This design was run with modified .lib files in place of the original ASAP7 PDK's. Gate delays, capacitances and power were changed (see the excerpt below), so these are not the results of the original ASAP7. The PDK's .lef, .gds and wire RC files are unchanged.

## config.mk

```make
export PLATFORM = asap7
export DESIGN_NAME = clock_disp_scan
export DESIGN_NICKNAME = d
export VERILOG_FILES = /design/src/rtl/clock_disp_pkg.sv /design/src/rtl/bin2bcd_seq.sv /design/src/rtl/clock_disp_scan.sv
export SDC_FILE = /design/constraint.sdc
export NUM_CORES = 1
export LEC_CHECK = 0
export ABC_AREA = 1
export BC_NLDM_LIB_FILES = /design/modified/asap7sc7p5t_AO_RVT_FF_nldm_211120.lib /design/modified/asap7sc7p5t_INVBUF_RVT_FF_nldm_220122.lib /design/modified/asap7sc7p5t_OA_RVT_FF_nldm_211120.lib /design/modified/asap7sc7p5t_SIMPLE_RVT_FF_nldm_211120.lib /design/modified/asap7sc7p5t_SEQ_RVT_FF_nldm_220123.lib
export BUFFER_PORTS_ARGS = -buffer_cell BUFx4_ASAP7_75t_R
export CORE_MARGIN = 1.5
export CORE_UTILIZATION = 61
export CORNER = BC
export DETAILED_ROUTE_END_ITERATION = 7
export PLACE_DENSITY = 0.82
export SYNTH_ARGS = -nofsm -noshare
export SYNTH_HDL_FRONTEND = slang
export SYNTH_SLANG_ARGS = --single-unit
```

## constraint.sdc

```tcl
# times in ps, capacitances in fF
create_clock -name clk -period 450 [get_ports clk]
set_input_delay 90 -clock clk [delete_from_list [all_inputs] [get_ports clk]]
set_output_delay 90 -clock clk [all_outputs]
set_load 5 [all_outputs]
```

## src/rtl/clock_disp_pkg.sv

```systemverilog
// Shared types, segment codes and the double-dabble step for the clock display reader.
package clock_disp_pkg;

  localparam int unsigned NUM_DIGITS = 6;
  localparam int unsigned BCD_W      = 4;

  typedef logic [BCD_W-1:0] bcd_t;

  typedef enum logic [2:0] {
    ST_IDLE    = 3'd0,
    ST_CONV_SS = 3'd1,
    ST_CONV_MM = 3'd2,
    ST_CONV_HH = 3'd3,
    ST_COMMIT  = 3'd4
  } state_t;

  typedef struct packed {
    bcd_t tens;
    bcd_t units;
    logic oor;
  } field_t;

  localparam logic [6:0] SEG_0     = 7'h40;
  localparam logic [6:0] SEG_1     = 7'h79;
  localparam logic [6:0] SEG_2     = 7'h24;
  localparam logic [6:0] SEG_3     = 7'h30;
  localparam logic [6:0] SEG_4     = 7'h19;
  localparam logic [6:0] SEG_5     = 7'h12;
  localparam logic [6:0] SEG_6     = 7'h02;
  localparam logic [6:0] SEG_7     = 7'h78;
  localparam logic [6:0] SEG_8     = 7'h00;
  localparam logic [6:0] SEG_9     = 7'h10;
  localparam logic [6:0] SEG_DASH  = 7'h3F;
  localparam logic [6:0] SEG_BLANK = 7'h7F;

  function automatic logic [6:0] seg_code(input bcd_t d);
    case (d)
      4'd0:    return SEG_0;
      4'd1:    return SEG_1;
      4'd2:    return SEG_2;
      4'd3:    return SEG_3;
      4'd4:    return SEG_4;
      4'd5:    return SEG_5;
      4'd6:    return SEG_6;
      4'd7:    return SEG_7;
      4'd8:    return SEG_8;
      4'd9:    return SEG_9;
      default: return SEG_BLANK;
    endcase
  endfunction

  // One shift-add-3 iteration over {hundreds,tens,units}, shifting b in at the LSB.
  function automatic logic [11:0] dd_step(input logic [11:0] acc, input logic b);
    logic [11:0] adj;
    adj = acc;
    for (int i = 0; i < 3; i++) begin
      if (acc[i*4 +: 4] >= 4'd5) adj[i*4 +: 4] = acc[i*4 +: 4] + 4'd3;
    end
    return {adj[10:0], b};
  endfunction

endpackage

```

## src/rtl/bin2bcd_seq.sv

```systemverilog
// Iterative 8-bit binary to 3-digit BCD converter; done pulses 8 cycles after start.
module bin2bcd_seq
  import clock_disp_pkg::*;
(
  input  logic       clk,
  input  logic       reset,
  input  logic       start,
  input  logic [7:0] bin,
  output logic       done,
  output bcd_t       hundreds,
  output bcd_t       tens,
  output bcd_t       units
);

  logic [11:0] acc;
  logic [7:0]  sh;
  logic [2:0]  cnt;
  logic        run;

  // The start cycle performs the first iteration directly from bin.
  always_ff @(posedge clk) begin
    if (reset) begin
      acc  <= 12'd0;
      sh   <= 8'd0;
      cnt  <= 3'd0;
      run  <= 1'b0;
      done <= 1'b0;
    end else begin
      done <= 1'b0;
      if (start) begin
        acc <= dd_step(12'd0, bin[7]);
        sh  <= {bin[6:0], 1'b0};
        cnt <= 3'd1;
        run <= 1'b1;
      end else if (run) begin
        acc <= dd_step(acc, sh[7]);
        sh  <= {sh[6:0], 1'b0};
        cnt <= cnt + 3'd1;
        if (cnt == 3'd7) begin
          run  <= 1'b0;
          done <= 1'b1;
        end
      end
    end
  end

  assign hundreds = acc[11:8];
  assign tens     = acc[7:4];
  assign units    = acc[3:0];

endmodule

```

## src/rtl/clock_disp_scan.sv

```systemverilog
// Samples hh/mm/ss/pm, converts to BCD sequentially and scans a 6-digit common-anode display.
module clock_disp_scan
  import clock_disp_pkg::*;
#(
  parameter int unsigned SCAN_DIV = 1000
) (
  input  logic       clk,
  input  logic       reset,
  input  logic       load,
  input  logic [7:0] hh,
  input  logic [7:0] mm,
  input  logic [7:0] ss,
  input  logic       pm,
  output logic       busy,
  output logic       bcd_valid,
  output logic [5:0] an,
  output logic [6:0] seg,
  output logic       dp
);

  localparam int unsigned PW = (SCAN_DIV > 1) ? $clog2(SCAN_DIV) : 1;

  state_t      state, state_next;
  logic [2:0]  cyc, cyc_next;
  logic        conv_start_c;
  logic [7:0]  conv_bin_c;
  logic        conv_done;
  bcd_t        conv_hund, conv_tens, conv_units;
  field_t      conv_field_c;

  logic [7:0]  sh_hh, sh_mm, sh_ss;
  logic        sh_pm;
  field_t      st_ss, st_mm;
  field_t      disp_ss, disp_mm, disp_hh;
  logic        disp_pm;

  logic [PW-1:0] presc;
  logic [2:0]    idx;

  bin2bcd_seq u_bin2bcd (
    .clk      (clk),
    .reset    (reset),
    .start    (conv_start_c),
    .bin      (conv_bin_c),
    .done     (conv_done),
    .hundreds (conv_hund),
    .tens     (conv_tens),
    .units    (conv_units)
  );

  assign conv_field_c = '{tens: conv_tens, units: conv_units, oor: (conv_hund != 4'd0)};

  always_ff @(posedge clk) begin
    if (reset) begin
      state <= ST_IDLE;
      cyc   <= 3'd0;
    end else begin
      state <= state_next;
      cyc   <= cyc_next;
    end
  end

  // Each CONV state spans 8 cycles and kicks the converter on its first cycle.
  always_comb begin
    state_next   = state;
    cyc_next     = 3'd0;
    conv_start_c = 1'b0;
    conv_bin_c   = sh_ss;
    case (state)
      ST_IDLE: begin
        if (load) state_next = ST_CONV_SS;
      end
      ST_CONV_SS: begin
        conv_bin_c   = sh_ss;
        conv_start_c = (cyc == 3'd0);
        cyc_next     = cyc + 3'd1;
        if (cyc == 3'd7) state_next = ST_CONV_MM;
      end
      ST_CONV_MM: begin
        conv_bin_c   = sh_mm;
        conv_start_c = (cyc == 3'd0);
        cyc_next     = cyc + 3'd1;
        if (cyc == 3'd7) state_next = ST_CONV_HH;
      end
      ST_CONV_HH: begin
        conv_bin_c   = sh_hh;
        conv_start_c = (cyc == 3'd0);
        cyc_next     = cyc + 3'd1;
        if (cyc == 3'd7) state_next = ST_COMMIT;
      end
      ST_COMMIT: begin
        state_next = ST_IDLE;
      end
      default: begin
        state_next = ST_IDLE;
      end
    endcase
  end

  // A field result appears with done in the first cycle of the following state.
  always_ff @(posedge clk) begin
    if (reset) begin
      busy      <= 1'b0;
      bcd_valid <= 1'b0;
      sh_hh     <= 8'd0;
      sh_mm     <= 8'd0;
      sh_ss     <= 8'd0;
      sh_pm     <= 1'b0;
      st_ss     <= '0;
      st_mm     <= '0;
      disp_ss   <= '0;
      disp_mm   <= '0;
      disp_hh   <= '0;
      disp_pm   <= 1'b0;
    end else begin
      busy <= (state_next != ST_IDLE);
      if (state == ST_IDLE && load) begin
        sh_hh <= hh;
        sh_mm <= mm;
        sh_ss <= ss;
        sh_pm <= pm;
      end
      if (conv_done && state == ST_CONV_MM) st_ss <= conv_field_c;
      if (conv_done && state == ST_CONV_HH) st_mm <= conv_field_c;
      if (state == ST_COMMIT) begin
        disp_ss   <= st_ss;
        disp_mm   <= st_mm;
        disp_hh   <= conv_field_c;
        disp_pm   <= sh_pm;
        bcd_valid <= 1'b1;
      end
    end
  end

  // Free-running digit scan.
  always_ff @(posedge clk) begin
    if (reset) begin
      presc <= '0;
      idx   <= 3'd0;
    end else if (presc == PW'(SCAN_DIV - 1)) begin
      presc <= '0;
      idx   <= (idx == 3'(NUM_DIGITS - 1)) ? 3'd0 : idx + 3'd1;
    end else begin
      presc <= presc + PW'(1);
    end
  end

  always_comb begin
    bcd_t cur_d;
    logic cur_oor;
    logic cur_blank;
    cur_d     = 4'd0;
    cur_oor   = 1'b0;
    cur_blank = 1'b0;
    an        = ~(NUM_DIGITS'(1) << idx);
    case (idx)
      3'd0: begin cur_d = disp_ss.units; cur_oor = disp_ss.oor; end
      3'd1: begin cur_d = disp_ss.tens;  cur_oor = disp_ss.oor; end
      3'd2: begin cur_d = disp_mm.units; cur_oor = disp_mm.oor; end
      3'd3: begin cur_d = disp_mm.tens;  cur_oor = disp_mm.oor; end
      3'd4: begin cur_d = disp_hh.units; cur_oor = disp_hh.oor; end
      3'd5: begin
        cur_d     = disp_hh.tens;
        cur_oor   = disp_hh.oor;
        cur_blank = (disp_hh.tens == 4'd0);
      end
      default: begin end
    endcase
    seg = SEG_BLANK;
    if (bcd_valid) begin
      if (cur_oor)        seg = SEG_DASH;
      else if (cur_blank) seg = SEG_BLANK;
      else                seg = seg_code(cur_d);
    end
    dp = ~(bcd_valid & (idx == 3'd0) & disp_pm);
  end

endmodule

```

## asap7_excerpts/config.mk

```make
# Some lines of asap7/config.mk
# A value set with ?= is a default, which the design's own settings replace.
export DONT_USE_CELLS          = *x1p*_ASAP7* *xp*_ASAP7*
export DONT_USE_CELLS          += SDF* ICG*
export PLACE_DENSITY ?= 0.60
export MIN_ROUTING_LAYER       ?= M2
export MIN_CLK_ROUTING_LAYER   ?= M4
export MAX_ROUTING_LAYER       ?= M7
```

## asap7_excerpts/tech.lef

```lef
# Some lines of asap7/lef/asap7_tech_1x_201209.lef
LAYER M2
  TYPE ROUTING ;
  DIRECTION HORIZONTAL ;
  WIDTH 0.018 ;
  PITCH 0.045 0.036 ;
END M2
LAYER M3
  TYPE ROUTING ;
  DIRECTION VERTICAL ;
  PITCH 0.036 ;
  WIDTH 0.018 ;
END M3
LAYER M4
  TYPE ROUTING ;
  DIRECTION HORIZONTAL ;
  PITCH 0.048 ;
  WIDTH 0.024 ;
END M4
LAYER M5
  TYPE ROUTING ;
  DIRECTION VERTICAL ;
  PITCH 0.048 ;
  WIDTH 0.024 ;
END M5
LAYER M6
  TYPE ROUTING ;
  DIRECTION HORIZONTAL ;
  PITCH 0.064 ;
  WIDTH 0.032 ;
END M6
LAYER M7
  TYPE ROUTING ;
  DIRECTION VERTICAL ;
  PITCH 0.064 ;
  WIDTH 0.032 ;
  TYPE ROUTING ;
  DIRECTION VERTICAL ;
END M7
# Some lines of asap7/lef/asap7sc7p5t_28_R_1x_220121a.lef
SITE asap7sc7p5t
  CLASS CORE ;
  SIZE 0.054 BY 0.270 ;
END asap7sc7p5t
```

## asap7_excerpts/setRC.tcl

```tcl
# Some lines of asap7/setRC.tcl
# Resistance in kohm and capacitance in fF, per um of wire. Final timing uses extracted values instead.
set_layer_rc -layer M2 -resistance 4.62311E-02 -capacitance 1.84542E-01
set_layer_rc -layer M3 -resistance 3.63251E-02 -capacitance 1.53955E-01
set_layer_rc -layer M4 -resistance 2.03083E-02 -capacitance 1.89434E-01
set_layer_rc -layer M5 -resistance 1.93005E-02 -capacitance 1.71593E-01
set_layer_rc -layer M6 -resistance 1.18619E-02 -capacitance 1.76146E-01
set_layer_rc -layer M7 -resistance 1.25311E-02 -capacitance 1.47030E-01
set_wire_rc -signal -resistance 3.23151E-02 -capacitance 1.73323E-01
set_wire_rc -clock -resistance 5.13971E-02 -capacitance 1.44549E-01
```

## asap7_excerpts/modified/cells.lib

```liberty
/* Modified .lib (not the original ASAP7 values) */
/* An excerpt, not the whole library; the values are the modified ones that the flow read. Cells:
   for some kinds of gate, the type with the most total area after synthesis of the first run. It
   also covers part of the worst setup path after synthesis of the first run. Some of that path's
   arcs have their delay table, with only the index points near the path's slews and loads. Of an
   arc's conditions, only those that set its delay on the path are kept. Further tables are
   examples, with their first few index points only. All files have the units and conditions of the
   first. Other cells, attributes and tables are omitted. */
/* /design/modified/asap7sc7p5t_AO_RVT_FF_nldm_211120.lib (modified) */
library (asap7sc7p5t_AO_RVT_FF_nldm_211120) {
  delay_model : table_lookup;
  capacitive_load_unit (1,ff);
  leakage_power_unit : "1pW";
  time_unit : "1ps";
  voltage_unit : "1V";
  nom_voltage : 0.77;
  lu_table_template (delay_template_7x7_x1) {
    variable_1 : input_net_transition;
    variable_2 : total_output_net_capacitance;
  }
  cell (AO21x1_ASAP7_75t_R) {
    area : 0.08748;
    leakage_power () {
      value : 157.469;
    }
    pin (Y) {
      direction : output;
      function : "(A1 * A2) + (B)";
      max_capacitance : 46.08;
    }
    pin (A1) {
      direction : input;
      capacitance : 0.620008;
      rise_capacitance : 0.620008;
      fall_capacitance : 0.611597;
    }
    pin (A2) {
      direction : input;
      capacitance : 0.634173;
      rise_capacitance : 0.634173;
      fall_capacitance : 0.634001;
    }
    pin (B) {
      direction : input;
      capacitance : 0.634463;
      rise_capacitance : 0.626818;
      fall_capacitance : 0.634463;
    }
  }
  cell (AOI21x1_ASAP7_75t_R) {
    area : 0.11664;
    pin (Y) {
      direction : output;
      function : "(!A1 * !B) + (!A2 * !B)";
      max_capacitance : 23.04;
      timing () {
        related_pin : "A1";
        timing_sense : negative_unate;
        timing_type : combinational;
        cell_fall (delay_template_7x7_x1) {
          index_1 ("20, 40, 80");
          index_2 ("2.88, 5.76, 11.52");
          values ( \
            "20.2885, 28.1637, 43.5235", \
            "25.8821, 35.8873, 51.9064", \
            "32.7099, 45.8214, 66.6394" \
          );
        }
      }
    }
    pin (A1) {
      direction : input;
      capacitance : 1.23979;
      rise_capacitance : 1.22328;
      fall_capacitance : 1.23979;
    }
    pin (A2) {
      direction : input;
      capacitance : 1.08977;
      rise_capacitance : 1.08884;
      fall_capacitance : 1.08977;
    }
    pin (B) {
      direction : input;
      capacitance : 1.24162;
      rise_capacitance : 1.24162;
      fall_capacitance : 1.23913;
    }
  }
}
/* /design/modified/asap7sc7p5t_INVBUF_RVT_FF_nldm_220122.lib (modified) */
library (asap7sc7p5t_INVBUF_RVT_FF_nldm_211120) {
  lu_table_template (delay_template_7x7_x1) {
    variable_1 : input_net_transition;
    variable_2 : total_output_net_capacitance;
  }
  power_lut_template (power_template_7x7_x1) {
    variable_1 : input_transition_time;
    variable_2 : total_output_net_capacitance;
  }
  cell (BUFx2_ASAP7_75t_R) {
    area : 0.0729;
    leakage_power () {
      value : 94.8067;
    }
    pin (Y) {
      direction : output;
      function : "A";
      max_capacitance : 92.16;
    }
    pin (A) {
      direction : input;
      capacitance : 0.68091;
      rise_capacitance : 0.68091;
      fall_capacitance : 0.680513;
    }
  }
  cell (BUFx6f_ASAP7_75t_R) {
    area : 0.1458;
    pin (Y) {
      direction : output;
      function : "A";
      max_capacitance : 184.32;
      timing () {
        related_pin : "A";
        timing_sense : positive_unate;
        timing_type : combinational;
        cell_fall (delay_template_7x7_x1) {
          index_1 ("10, 20, 40");
          index_2 ("11.52, 23.04");
          values ( \
            "22.5362, 28.6983", \
            "26.4097, 32.5684", \
            "32.291, 38.5826" \
          );
        }
      }
    }
    pin (A) {
      direction : input;
      capacitance : 1.57313;
      rise_capacitance : 1.57313;
      fall_capacitance : 1.56895;
    }
  }
  cell (INVx1_ASAP7_75t_R) {
    area : 0.04374;
    leakage_power () {
      value : 59.6876;
    }
    pin (Y) {
      direction : output;
      function : "!A";
      max_capacitance : 46.08;
      timing () {
        related_pin : "A";
        timing_sense : negative_unate;
        timing_type : combinational;
        cell_rise (delay_template_7x7_x1) {
          index_1 ("5, 10");
          index_2 ("0.72, 1.44, 2.88");
          values ( \
            "8.03097, 11.0846, 17.0642", \
            "10.3164, 13.685, 19.6376" \
          );
        }
      }
      internal_power () {
        related_pin : "A";
        rise_power (power_template_7x7_x1) {
          index_1 ("5, 10");
          index_2 ("0.72, 1.44, 2.88");
          values ( \
            "0.12333, 0.127019, 0.130045", \
            "0.118746, 0.120966, 0.123212" \
          );
        }
      }
    }
    pin (A) {
      direction : input;
      capacitance : 0.916179;
      rise_capacitance : 0.916129;
      fall_capacitance : 0.916179;
    }
  }
}
/* /design/modified/asap7sc7p5t_OA_RVT_FF_nldm_211120.lib (modified) */
library (asap7sc7p5t_OA_RVT_FF_nldm_211120) {
  lu_table_template (delay_template_7x7_x1) {
    variable_1 : input_net_transition;
    variable_2 : total_output_net_capacitance;
  }
  power_lut_template (power_template_7x7_x1) {
    variable_1 : input_transition_time;
    variable_2 : total_output_net_capacitance;
  }
  cell (OA21x2_ASAP7_75t_R) {
    area : 0.10206;
    leakage_power () {
      value : 133.784;
    }
    pin (Y) {
      direction : output;
      function : "(A1 * B) + (A2 * B)";
      max_capacitance : 92.16;
      internal_power () {
        related_pin : "B";
        when : "(!A1 * A2)";
        rise_power (power_template_7x7_x1) {
          index_1 ("5, 10");
          index_2 ("1.44, 2.88, 5.76");
          values ( \
            "0.174669, 0.182752, 0.19176", \
            "0.169923, 0.17747, 0.186956" \
          );
        }
      }
    }
    pin (A1) {
      direction : input;
      capacitance : 0.828598;
      rise_capacitance : 0.817561;
      fall_capacitance : 0.828598;
    }
    pin (A2) {
      direction : input;
      capacitance : 0.868977;
      rise_capacitance : 0.868977;
      fall_capacitance : 0.868884;
    }
    pin (B) {
      direction : input;
      capacitance : 0.85267;
      rise_capacitance : 0.85267;
      fall_capacitance : 0.843198;
    }
  }
  cell (OAI21x1_ASAP7_75t_R) {
    area : 0.11664;
    pin (Y) {
      direction : output;
      function : "(!A1 * !A2) + (!B)";
      max_capacitance : 46.08;
      timing () {
        related_pin : "B";
        timing_sense : negative_unate;
        timing_type : combinational;
        when : "(!A1 * A2)";
        cell_fall (delay_template_7x7_x1) {
          index_1 ("40, 80");
          index_2 ("2.88, 5.76");
          values ( \
            "29.0356, 40.2288", \
            "36.9154, 51.379" \
          );
        }
      }
    }
    pin (A1) {
      direction : input;
      capacitance : 1.66054;
      rise_capacitance : 1.66054;
      fall_capacitance : 1.64139;
    }
    pin (A2) {
      direction : input;
      capacitance : 1.44575;
      rise_capacitance : 1.444;
      fall_capacitance : 1.44575;
    }
    pin (B) {
      direction : input;
      capacitance : 1.84771;
      rise_capacitance : 1.84688;
      fall_capacitance : 1.84771;
    }
  }
}
/* /design/modified/asap7sc7p5t_SIMPLE_RVT_FF_nldm_211120.lib (modified) */
library (asap7sc7p5t_SIMPLE_RVT_FF_nldm_250407) {
  lu_table_template (delay_template_7x7) {
    variable_1 : input_net_transition;
    variable_2 : total_output_net_capacitance;
  }
  cell (AND3x1_ASAP7_75t_R) {
    area : 0.08748;
    cell_leakage_power : 123.806;
    leakage_power () {
      value : 123.806;
    }
    pin (Y) {
      direction : output;
      function : "(A * B * C)";
      max_capacitance : 46.08;
      timing () {
        related_pin : "C";
        timing_sense : positive_unate;
        timing_type : combinational;
        cell_rise (delay_template_7x7) {
          index_1 ("20, 40");
          index_2 ("1.44, 2.88");
          values ( \
            "29.3918, 35.4664", \
            "31.8398, 38.0176" \
          );
        }
      }
    }
    pin (A) {
      direction : input;
      capacitance : 0.581457;
      rise_capacitance : 0.580656;
      fall_capacitance : 0.581457;
    }
    pin (B) {
      direction : input;
      capacitance : 0.545078;
      rise_capacitance : 0.545078;
      fall_capacitance : 0.535136;
    }
    pin (C) {
      direction : input;
      capacitance : 0.574421;
      rise_capacitance : 0.574421;
      fall_capacitance : 0.563795;
    }
  }
  cell (MAJx2_ASAP7_75t_R) {
    area : 0.13122;
    cell_leakage_power : 289.919;
    leakage_power () {
      value : 289.919;
    }
    pin (Y) {
      direction : output;
      function : "(A * B) + (A * C) + (B * C)";
      max_capacitance : 92.16;
      timing () {
        related_pin : "A";
        timing_sense : positive_unate;
        timing_type : combinational;
        cell_rise (delay_template_7x7) {
          index_1 ("5, 10, 20");
          index_2 ("1.44, 2.88");
          values ( \
            "21.6021, 24.9442", \
            "23.4795, 26.8165", \
            "27.1935, 30.5205" \
          );
        }
      }
    }
    pin (A) {
      direction : input;
      capacitance : 0.693093;
      rise_capacitance : 0.693093;
      fall_capacitance : 0.692772;
    }
    pin (B) {
      direction : input;
      capacitance : 1.31323;
      rise_capacitance : 1.30163;
      fall_capacitance : 1.31323;
    }
    pin (C) {
      direction : input;
      capacitance : 1.13091;
      rise_capacitance : 1.12824;
      fall_capacitance : 1.13091;
    }
  }
  cell (NAND2x1_ASAP7_75t_R) {
    area : 0.08748;
    cell_leakage_power : 84.7064;
    leakage_power () {
      value : 84.7064;
    }
    pin (Y) {
      direction : output;
      function : "(!A) + (!B)";
      max_capacitance : 46.08;
    }
    pin (A) {
      direction : input;
      capacitance : 1.39188;
      rise_capacitance : 1.39188;
      fall_capacitance : 1.34845;
    }
    pin (B) {
      direction : input;
      capacitance : 1.39391;
      rise_capacitance : 1.39183;
      fall_capacitance : 1.39391;
    }
  }
  cell (NAND2x2_ASAP7_75t_R) {
    area : 0.1458;
    pin (Y) {
      direction : output;
      function : "(!A) + (!B)";
      max_capacitance : 92.16;
      timing () {
        related_pin : "A";
        timing_sense : negative_unate;
        timing_type : combinational;
        cell_rise (delay_template_7x7) {
          index_1 ("10, 20");
          index_2 ("1.44, 2.88, 5.76");
          values ( \
            "11.8727, 14.4507, 19.4563", \
            "15.526, 18.6117, 23.834" \
          );
        }
      }
    }
    pin (A) {
      direction : input;
      capacitance : 2.70783;
      rise_capacitance : 2.70783;
      fall_capacitance : 2.62669;
    }
    pin (B) {
      direction : input;
      capacitance : 2.86607;
      rise_capacitance : 2.86116;
      fall_capacitance : 2.86607;
    }
  }
  cell (NOR2x1_ASAP7_75t_R) {
    area : 0.08748;
    cell_leakage_power : 60.5522;
    leakage_power () {
      value : 60.5522;
    }
    pin (Y) {
      direction : output;
      function : "(!A * !B)";
      max_capacitance : 46.08;
    }
    pin (A) {
      direction : input;
      capacitance : 1.26375;
      rise_capacitance : 1.22119;
      fall_capacitance : 1.26375;
    }
    pin (B) {
      direction : input;
      capacitance : 1.28086;
      rise_capacitance : 1.28086;
      fall_capacitance : 1.27859;
    }
  }
  cell (NOR2x2_ASAP7_75t_R) {
    area : 0.1458;
    pin (Y) {
      direction : output;
      function : "(!A * !B)";
      max_capacitance : 92.16;
      timing () {
        related_pin : "B";
        timing_sense : negative_unate;
        timing_type : combinational;
        cell_fall (delay_template_7x7) {
          index_1 ("10, 20, 40, 80");
          index_2 ("2.88, 5.76, 11.52");
          values ( \
            "14.4232, 19.9575, 30.6857", \
            "18.1382, 24.7225, 35.606", \
            "23.0007, 31.6087, 45.0961", \
            "29.505, 40.8561, 58.6521" \
          );
        }
      }
    }
    pin (A) {
      direction : input;
      capacitance : 2.44564;
      rise_capacitance : 2.36498;
      fall_capacitance : 2.44564;
    }
    pin (B) {
      direction : input;
      capacitance : 2.58283;
      rise_capacitance : 2.58283;
      fall_capacitance : 2.57794;
    }
  }
  cell (OR4x1_ASAP7_75t_R) {
    area : 0.10206;
    cell_leakage_power : 77.8507;
    leakage_power () {
      value : 77.8507;
    }
    pin (Y) {
      direction : output;
      function : "(A) + (B) + (C) + (D)";
      max_capacitance : 46.08;
      timing () {
        related_pin : "A";
        timing_sense : positive_unate;
        timing_type : combinational;
        cell_rise (delay_template_7x7) {
          index_1 ("5, 10, 20");
          index_2 ("0.72, 1.44");
          values ( \
            "15.2043, 18.3436", \
            "17.3768, 20.5198", \
            "20.3714, 23.5771" \
          );
        }
      }
    }
    pin (A) {
      direction : input;
      capacitance : 0.735762;
      rise_capacitance : 0.735762;
      fall_capacitance : 0.734026;
    }
    pin (B) {
      direction : input;
      capacitance : 0.687282;
      rise_capacitance : 0.674401;
      fall_capacitance : 0.687282;
    }
    pin (C) {
      direction : input;
      capacitance : 0.685814;
      rise_capacitance : 0.671626;
      fall_capacitance : 0.685814;
    }
    pin (D) {
      direction : input;
      capacitance : 0.706096;
      rise_capacitance : 0.69067;
      fall_capacitance : 0.706096;
    }
  }
  cell (XOR2x2_ASAP7_75t_R) {
    area : 0.16038;
    cell_leakage_power : 228.694;
    leakage_power () {
      value : 228.694;
    }
    pin (Y) {
      direction : output;
      function : "(A * !B) + (!A * B)";
      max_capacitance : 92.16;
      timing () {
        related_pin : "A";
        timing_sense : non_unate;
        timing_type : combinational;
        cell_rise (delay_template_7x7) {
          index_1 ("5, 10, 20");
          index_2 ("1.44, 2.88, 5.76");
          values ( \
            "22.2974, 24.7928, 29.0408", \
            "23.7137, 26.2132, 30.4603", \
            "26.177, 28.6785, 32.9283" \
          );
        }
      }
    }
    pin (A) {
      direction : input;
      capacitance : 1.22487;
      rise_capacitance : 1.13002;
      fall_capacitance : 1.22487;
    }
    pin (B) {
      direction : input;
      capacitance : 1.33054;
      rise_capacitance : 1.33054;
      fall_capacitance : 1.3225;
    }
  }
}
/* /design/modified/asap7sc7p5t_SEQ_RVT_FF_nldm_220123.lib (modified) */
library (asap7sc7p5t_SEQ_RVT_FF_nldm_220123) {
  lu_table_template (delay_template_7x7) {
    variable_1 : input_net_transition;
    variable_2 : total_output_net_capacitance;
  }
  power_lut_template (passive_power_template_7x1) {
    variable_1 : input_transition_time;
  }
  cell (DFFHQNx1_ASAP7_75t_R) {
    area : 0.2916;
    leakage_power () {
      value : 292.354;
    }
    pin (QN) {
      direction : output;
      function : "IQN";
      max_capacitance : 46.08;
      timing () {
        related_pin : "CLK";
        timing_sense : non_unate;
        timing_type : rising_edge;
        cell_fall (delay_template_7x7) {
          index_1 ("5, 10");
          index_2 ("1.44, 2.88, 5.76, 11.52");
          values ( \
            "42.231, 49.0473, 59.5021, 76.9397", \
            "44.0342, 50.8521, 61.3057, 78.7259" \
          );
        }
      }
    }
    pin (CLK) {
      direction : input;
      capacitance : 0.563771;
      rise_capacitance : 0.558845;
      fall_capacitance : 0.563771;
      internal_power () {
        when : "(!D * !QN)";
        fall_power (passive_power_template_7x1) {
          index_1 ("5, 10");
          values ( \
            "0.656944, 0.651641" \
          );
        }
      }
    }
    pin (D) {
      direction : input;
      capacitance : 0.671058;
      rise_capacitance : 0.671058;
      fall_capacitance : 0.668796;
    }
    ff (IQN,IQNN) {
      clocked_on : "CLK";
      next_state : "!D";
    }
  }
}
```

Results with the modified .lib:
The excerpt's cells in the synthesized netlist of the first run --
Instances and area:
- DFFHQNx1 | count 116, area 33.826 sq um
- OA21x2 | count 119, area 12.145 sq um
- INVx1 | count 122, area 5.336 sq um
- NAND2x1 | count 46, area 4.024 sq um
- AND3x1 | count 36, area 3.149 sq um
- NOR2x1 | count 29, area 2.537 sq um
- BUFx2 | count 29, area 2.114 sq um
- AO21x1 | count 21, area 1.837 sq um
- AOI21x1 | count 9, area 1.050 sq um
- NAND2x2 | count 6, area 0.875 sq um
- OAI21x1 | count 7, area 0.816 sq um
- NOR2x2 | count 5, area 0.729 sq um
- XOR2x2 | count 4, area 0.642 sq um
- OR4x1 | count 6, area 0.612 sq um
- BUFx6f | count 4, area 0.583 sq um
- MAJx2 | count 1, area 0.131 sq um
- other types (19) | count 98, area 12.597 sq um
- all cells | count 658, area 83.004 sq um

Worst setup path after synthesis of the first run, arc by arc --
OpenSTA, ideal clock, no wires.
Start of the path: path type register to output, launch clock arrival 0.0 ps
Arcs:
- DFFHQNx1 | timing arc CLK -> QN, edges rise -> fall, slew at the input 0.0 ps, load 4.15 fF, arc delay 51.8 ps, output arrival 51.8 ps
- BUFx6f | timing arc A -> Y, edges fall -> fall, slew at the input 36.2 ps, load 12.15 fF, arc delay 31.5 ps, output arrival 83.4 ps
- NAND2x2 | timing arc A -> Y, edges fall -> rise, slew at the input 18.5 ps, load 4.72 fF, arc delay 21.3 ps, output arrival 104.7 ps
- NOR2x2 | timing arc B -> Y, edges rise -> fall, slew at the input 26.9 ps, load 5.86 fF, arc delay 27.3 ps, output arrival 132.0 ps
- AOI22x1 | timing arc A1 -> Y, edges fall -> rise, slew at the input 32.7 ps, load 2.29 fF, arc delay 28.1 ps, output arrival 160.1 ps
- AND3x1 | timing arc C -> Y, edges rise -> rise, slew at the input 35.3 ps, load 2.46 fF, arc delay 35.6 ps, output arrival 195.7 ps
- AOI21x1 | timing arc A1 -> Y, edges rise -> fall, slew at the input 26.5 ps, load 3.68 fF, arc delay 24.5 ps, output arrival 220.2 ps
- NOR2x2 | timing arc A -> Y, edges fall -> rise, slew at the input 33.0 ps, load 12.96 fF, arc delay 44.8 ps, output arrival 264.9 ps
- OAI21x1 | timing arc B -> Y, edges rise -> fall, slew at the input 68.2 ps, load 5.00 fF, arc delay 44.5 ps, output arrival 309.5 ps
End of the path: data arrival time 309.5 ps, data required time 360.0 ps, slack 50.5 ps

Results with the modified .lib:
==> results of run 1 <==
-- power by group --
group	switching [mW]	internal [mW]	leakage [nW]	total, mW
clock	0.183	0.223	4.52	0.406
combinational	0.0453	0.0335	66.4	0.0788
sequential	0.0131	0.366	36.9	0.379
-- area by class of cell --
| type | count | area, um2 |
|---|---|---|
| inverter | 125 | 5.57 |
| tap | 84 | 2.45 |
| clock inverter | 10 | 0.700 |
| sequential | 116 | 33.8 |
| clock buffer | 21 | 3.66 |
| timing repair buffer | 88 | 8.95 |
| fill | 613 | 35.0 |
| multi-input combinational | 383 | 41.5 |
-- worst max-delay path by stage --
stage | from | end | cells past startpoint
2_1_floorplan | idx[1] | seg[1] | 8
3_3_place_gp | idx[0] | seg[0] | 8
3_5_place_dp | idx[0] | seg[0] | 8
4_1_cts | idx[0] | seg[2] | 9
5_1_grt | idx[2] | seg[0] | 11
6_report | idx[2] | seg[0] | 11
-- timing repair --
item | CTS | global route
gates resized for setup | 17 | 8
setup endpoints to repair | 7 | 7
setup buffers | 18 | 16
pin swaps | 20 | 19
cloned | 0 | 0
hold buffers | 0 | 0
-- state kept, by name, indices dropped and copies added, names as in the netlist --
name,count
u_bin2bcd.cnt,3
busy,1
u_bin2bcd.run,1
sh_pm,1
disp_hh,9
u_bin2bcd.done,1
disp_ss,9
u_bin2bcd.acc,12
st_mm,9
presc,10
sh_hh,8
sh_mm,8
bcd_valid,1
st_ss,9
state,3
u_bin2bcd.sh,7
idx,3
sh_ss,8
cyc,3
disp_mm,9
disp_pm,1
-- cell usage in the layout (no fill, tap or decap), drive strengths merged --
master	n
NAND2	52
AND4	2
XNOR2	1
AOI21	9
AND3	38
AO22	8
NOR2	34
AOI22	8
AO32	1
AOI221	3
OAI22	1
OA211	31
AO21	21
BUF	109
INV	135
AND5	1
OR4	6
MAJ	1
AO221	3
NOR3	1
NAND3	9
OAI21	7
AOI211	4
XOR2	4
AND2	19
DFFHQN	116
OA21	119
-- metal layers --
metal / share of wire / routed length [um]
M7: 0 / 0
M6: 0 / 0
M5: 0.024 / 38
M4: 0.082 / 128
M3: 0.52 / 811
M2: 0.37 / 579
-- kinds of logic after synthesis --
logic type,Yosys count,synth area share
AOI/OAI and AO/OA,215,0.285
xor gates and xnor gates,5,0.00966
adders and majority gates,1,0.00158
buffers and inverters,159,0.102
DFF,116,0.408
and+or+nand+nor,162,0.193
-- metrics by stage --
step	area (um2)	setup slack, ps	cells
finish	96.7	-42.5	827
global route	96.7	-55.2	827
CTS	94.8	-42.1	811
detailed placement	88.0	-5.89	762
global placement	88.0	3.72	762
floorplan	83.0	50.5	658
-- worst max-delay path, stage by stage, from the launching register on --
cell and delay (ps):
DFFHQNx1 55, BUFx6f 31, NAND2x2 19, NOR2x2 21
BUFx3 24, AOI22x1 18, BUFx3 26, NAND3x2 22
AND3x1 34, OAI21x1 27, NAND2x2 12, BUFx6f 21
==> metrics.txt, run 1 <==
crit path max fanout 8; gr ovfl total 0; required time of the critical path 360 ps; H-tree levels 4; final setup margin -42.5 ps; FF-to-FF setup slack 115 ps; Highest Clock Rate 2030 MHz; number of global-route vias before repair 5,334; Ys Warns 1; Global Route M3 Usage 0.179; largest net degree at the start of global routing 37; Top FF cell, synth DFFHQNx1; Lkg Pwr 108 nW; cell taking the most area after synthesis DFFHQNx1; Hold Path End u_bin2bcd.sh[7]; hold crit path type in -> reg; IO Port Bufs 43; pwr dens 8930 nW/um2; Reg-to-Reg Start state[2]; synth unique cells 35; CTS tree done; syn_nets 686; initial drt markers 168; status complete, but fails checks; TNS Setup -282 ps; final hold violations 0; synth top area cells DFFHQNx1 (41%), OA21x2 (15%), INVx1 (6.4%), NAND2x1 (4.8%), OA211x2 (4.4%); HP Start reset; Global Route Usage Sum 0.0873; Vias 5,842; endpoint type of the worst setup path output port; syn_area_per_cell 0.126 um2; Mapped Area 83.0 um2; startpoint types flip-flop; row cnt 42; Slew Limit Fails 0; Clk pin slew, worst setup/hold paths 15 ps; fin crit share 1.09; Initial DRT Pass Iterations 3; M2 Use GR 0.191; Clock Skews 4.70 ps; Clock Tree Root BUFx4; cell with the most instances after synthesis INVx1; global route hottest layer M2; clock insertion delay at the later pin of the skew report 85 ps; M4 Use GR 0.0306; Setup CP Type reg -> out; reg2reg path depth 5; Die Ht 14.7 um; Final setup viols 7; Final Util 0.734; synth cell count leaders INVx1 (122), OA21x2 (119), DFFHQNx1 (116), NAND2x1 (46), AND3x1 (36); DP HPWL 1020 um; RSZ-0062 raised after global routing true; reg2reg end u_bin2bcd.sh[1]; CTS sink count 116; Peak supply drop 0.00429 V; async set or reset register ratio after synthesis 0; die width 14.7 um; Worst Tran Pin Value 123 ps; fraction of layout cells with a size suffix above 1 0.435; min cycle time layout 492 ps; #FFs+latches synth 116; # IOs 44; Initial Util 0.630; area fraction of the dominant cell type after synthesis 0.408; Post-Synthesis Cells 658; CTS Buf Count 17; vias per std cell 7.06; Core ar. 132 um2; drt drc 0; Hold Path Depth 2; Max Cap Viol 0; Seq/Total Area, Yosys 0.408; Worst EP arrival 403 ps; Clock Tree Buf Depth 2; Nets 759; normalized max-slew margin 0.615; Final ANT Viol Nets 0; Area growth, synth to finish 16.5%; first-pass GRT wire length 2450 um; Fin Hold WS 30.1 ps; Routed WL 1560 um; Tot Pwr 0.864 mW; floorplan die area 215 um2; wire length per cell 1.88 um; ant diodes 0; failing checks negative setup slack; RD Place Congestion 0.518
Note: power is estimated with default switching activity, not from simulation.
==> run 2: changes to the inputs <==
SETUP_SLACK_MARGIN = 10.0   (was unset)
TNS_END_PERCENT = 5   (was unset)
Results with the modified .lib:
==> run 2 against run 1 <==
  * The flow still finishes with violations (negative setup slack)
  * Register-to-register slack is essentially flat
  * Sequential power hardly changed
  * Combinational power barely moved
  * Non-clock buffer count down 13
  * Largest cell class unchanged
==> metrics.txt, run 2 (synthesis gave the netlist of run 1 again) <==
status complete, but fails checks; largest net degree at the start of global routing 37; Clk pin slew, worst setup/hold paths 14 ps; top flop regs u_bin2bcd.acc x12, presc x10; Routed WL 1470 um; normalized max-slew margin 0.614; worst path cell trace NAND2x2, NOR2x2, AOI22x1, AND3x4, AOI21x1, NOR2x2, BUFx6f, OAI21x1, BUFx4f; Initial Util 0.630; fraction of layout cells with a size suffix above 1 0.422; TNS Setup -329 ps; wire length per cell 1.80 um; Largest register FFs 12; first-pass GRT wire length 2450 um; drt drc 0; Clock Skews 4.98 ps; Hold Buf Count CTS 0; IO Port Bufs 43; gr ovfl total 0; Crit path largest cell delay 77 ps; endpoint type of the worst setup path output port; initial drt markers 139; startpoint types flip-flop; most frequent cells in the layout INVx1 (120), OA21x2 (119), DFFHQNx1 (115); pwr dens 9070 nW/um2; Lkg Pwr 105 nW; hold crit path type in -> reg; Global Route Usage Sum 0.0873; RD Place Congestion 0.518; CTS tree done; Final setup viols 7; Slew Limit Fails 0; Final Util 0.723; most frequent CP cell NOR2x2; final hold violations 0; number of global-route vias before repair 5,328; floorplan die area 215 um2; die width 14.7 um; final setup margin -50.7 ps; Die Ht 14.7 um; Setup CP Type reg -> out; Biggest register u_bin2bcd.acc; CTS Buf Count 17; Tot Pwr 0.863 mW; H-tree levels 4; min cycle time layout 501 ps; commonest non-fill, non-tap cell in the layout INVx1; Worst Tran Pin Value 124 ps; vias per std cell 6.90; DP HPWL 1020 um; crit path max fanout 7; Buf+Inv Stages, Crit Path 2; Initial DRT Pass Iterations 3; row cnt 42; failing checks negative setup slack; critical path's top delay family simple AND/OR/NAND/NOR gates; Setup Slack @ Placement -5.89 ps; clock insertion delay at the later pin of the skew report 85 ps; Final ANT Viol Nets 0; # IOs 44; Area growth, synth to finish 14.7%; Peak supply drop 0.00429 V; # fillers 626; Core ar. 132 um2; RSZ-0062 raised after global routing true; Highest Clock Rate 2000 MHz; slowest stage cell on the critical path DFFHQNx2; CTS sink count 116; fin crit share 1.11; Max Cap Viol 0; Clock Tree Buf Depth 2; ant diodes 0; Worst EP arrival 411 ps; Nets 746; Vias 5,613; required time of the critical path 360 ps; Clock Tree Root BUFx4
[run 2: final timing paths]
path | from | end | slack (ps) | depth (start not counted)
worst max-delay path | idx[0] | seg[2] | -51 | 9
worst min-delay path | reset | u_bin2bcd.sh[5] | 30 | 2
worst max register to register | state[2] | u_bin2bcd.sh[1] | 115 | 5
worst min register to register | disp_pm | disp_pm | 49 | 1
[run 2: repair_timing]
item	4_1_cts	5_1_grt
setup endpoints to repair	7	7
setup buffers	18	3
gates resized for setup	13	7
pin swaps	16	10
[run 2: worst register-to-register path, stage by stage (launching register included)]
cell and delay, ps:
DFFHQNx1 59, INVx1 37, OR4x1 75, INVx1 84, OA21x2 44, OA21x2 25
[run 2: cell type report]
cell class,count,area (um2),area share
Multi-Input combinational cell,383,41.2,0.433
Inverter,125,5.57,0.0585
Tap cell,84,2.45,0.0257
Clock inverter,10,0.700,0.00735
Sequential cell,116,33.8,0.356
Timing Repair Buffer,75,7.74,0.0813
Clock buffer,21,3.66,0.0384
[run 2: through the flow]
| step | cells | instance area, um2 | hold slack, ps |
|---|---|---|---|
| global route | 814 | 95.2 | 27.3 |
| CTS | 811 | 94.7 | 28.3 |
| detailed placement | 762 | 88.0 | 48.1 |
| global placement | 762 | 88.0 | 47.3 |
| finish | 814 | 95.2 | 29.5 |
| floorplan | 658 | 83.0 | 44.1 |
[run 2: power by group]
| part | leakage, nW | internal [mW] | switching, mW |
|---|---|---|---|
| combinational | 63.9 | 0.0335 | 0.0452 |
| clock | 4.52 | 0.223 | 0.183 |
| sequential | 36.9 | 0.366 | 0.0131 |
| total | 105 | 0.622 | 0.241 |
[run 2: routing by layer]
| metal | global-route usage | wire [um] | vias up |
|---|---|---|---|
| M2 | 0.191 | 569 | 3027 |
| M7 | 0 | 0 | - |
| M1 | - | - | 2291 |
| M4 | 0.0302 | 107 | 45 |
| M3 | 0.179 | 753 | 250 |
| M6 | 0 | 0 | 0 |
| M5 | 0.0242 | 39 | 0 |
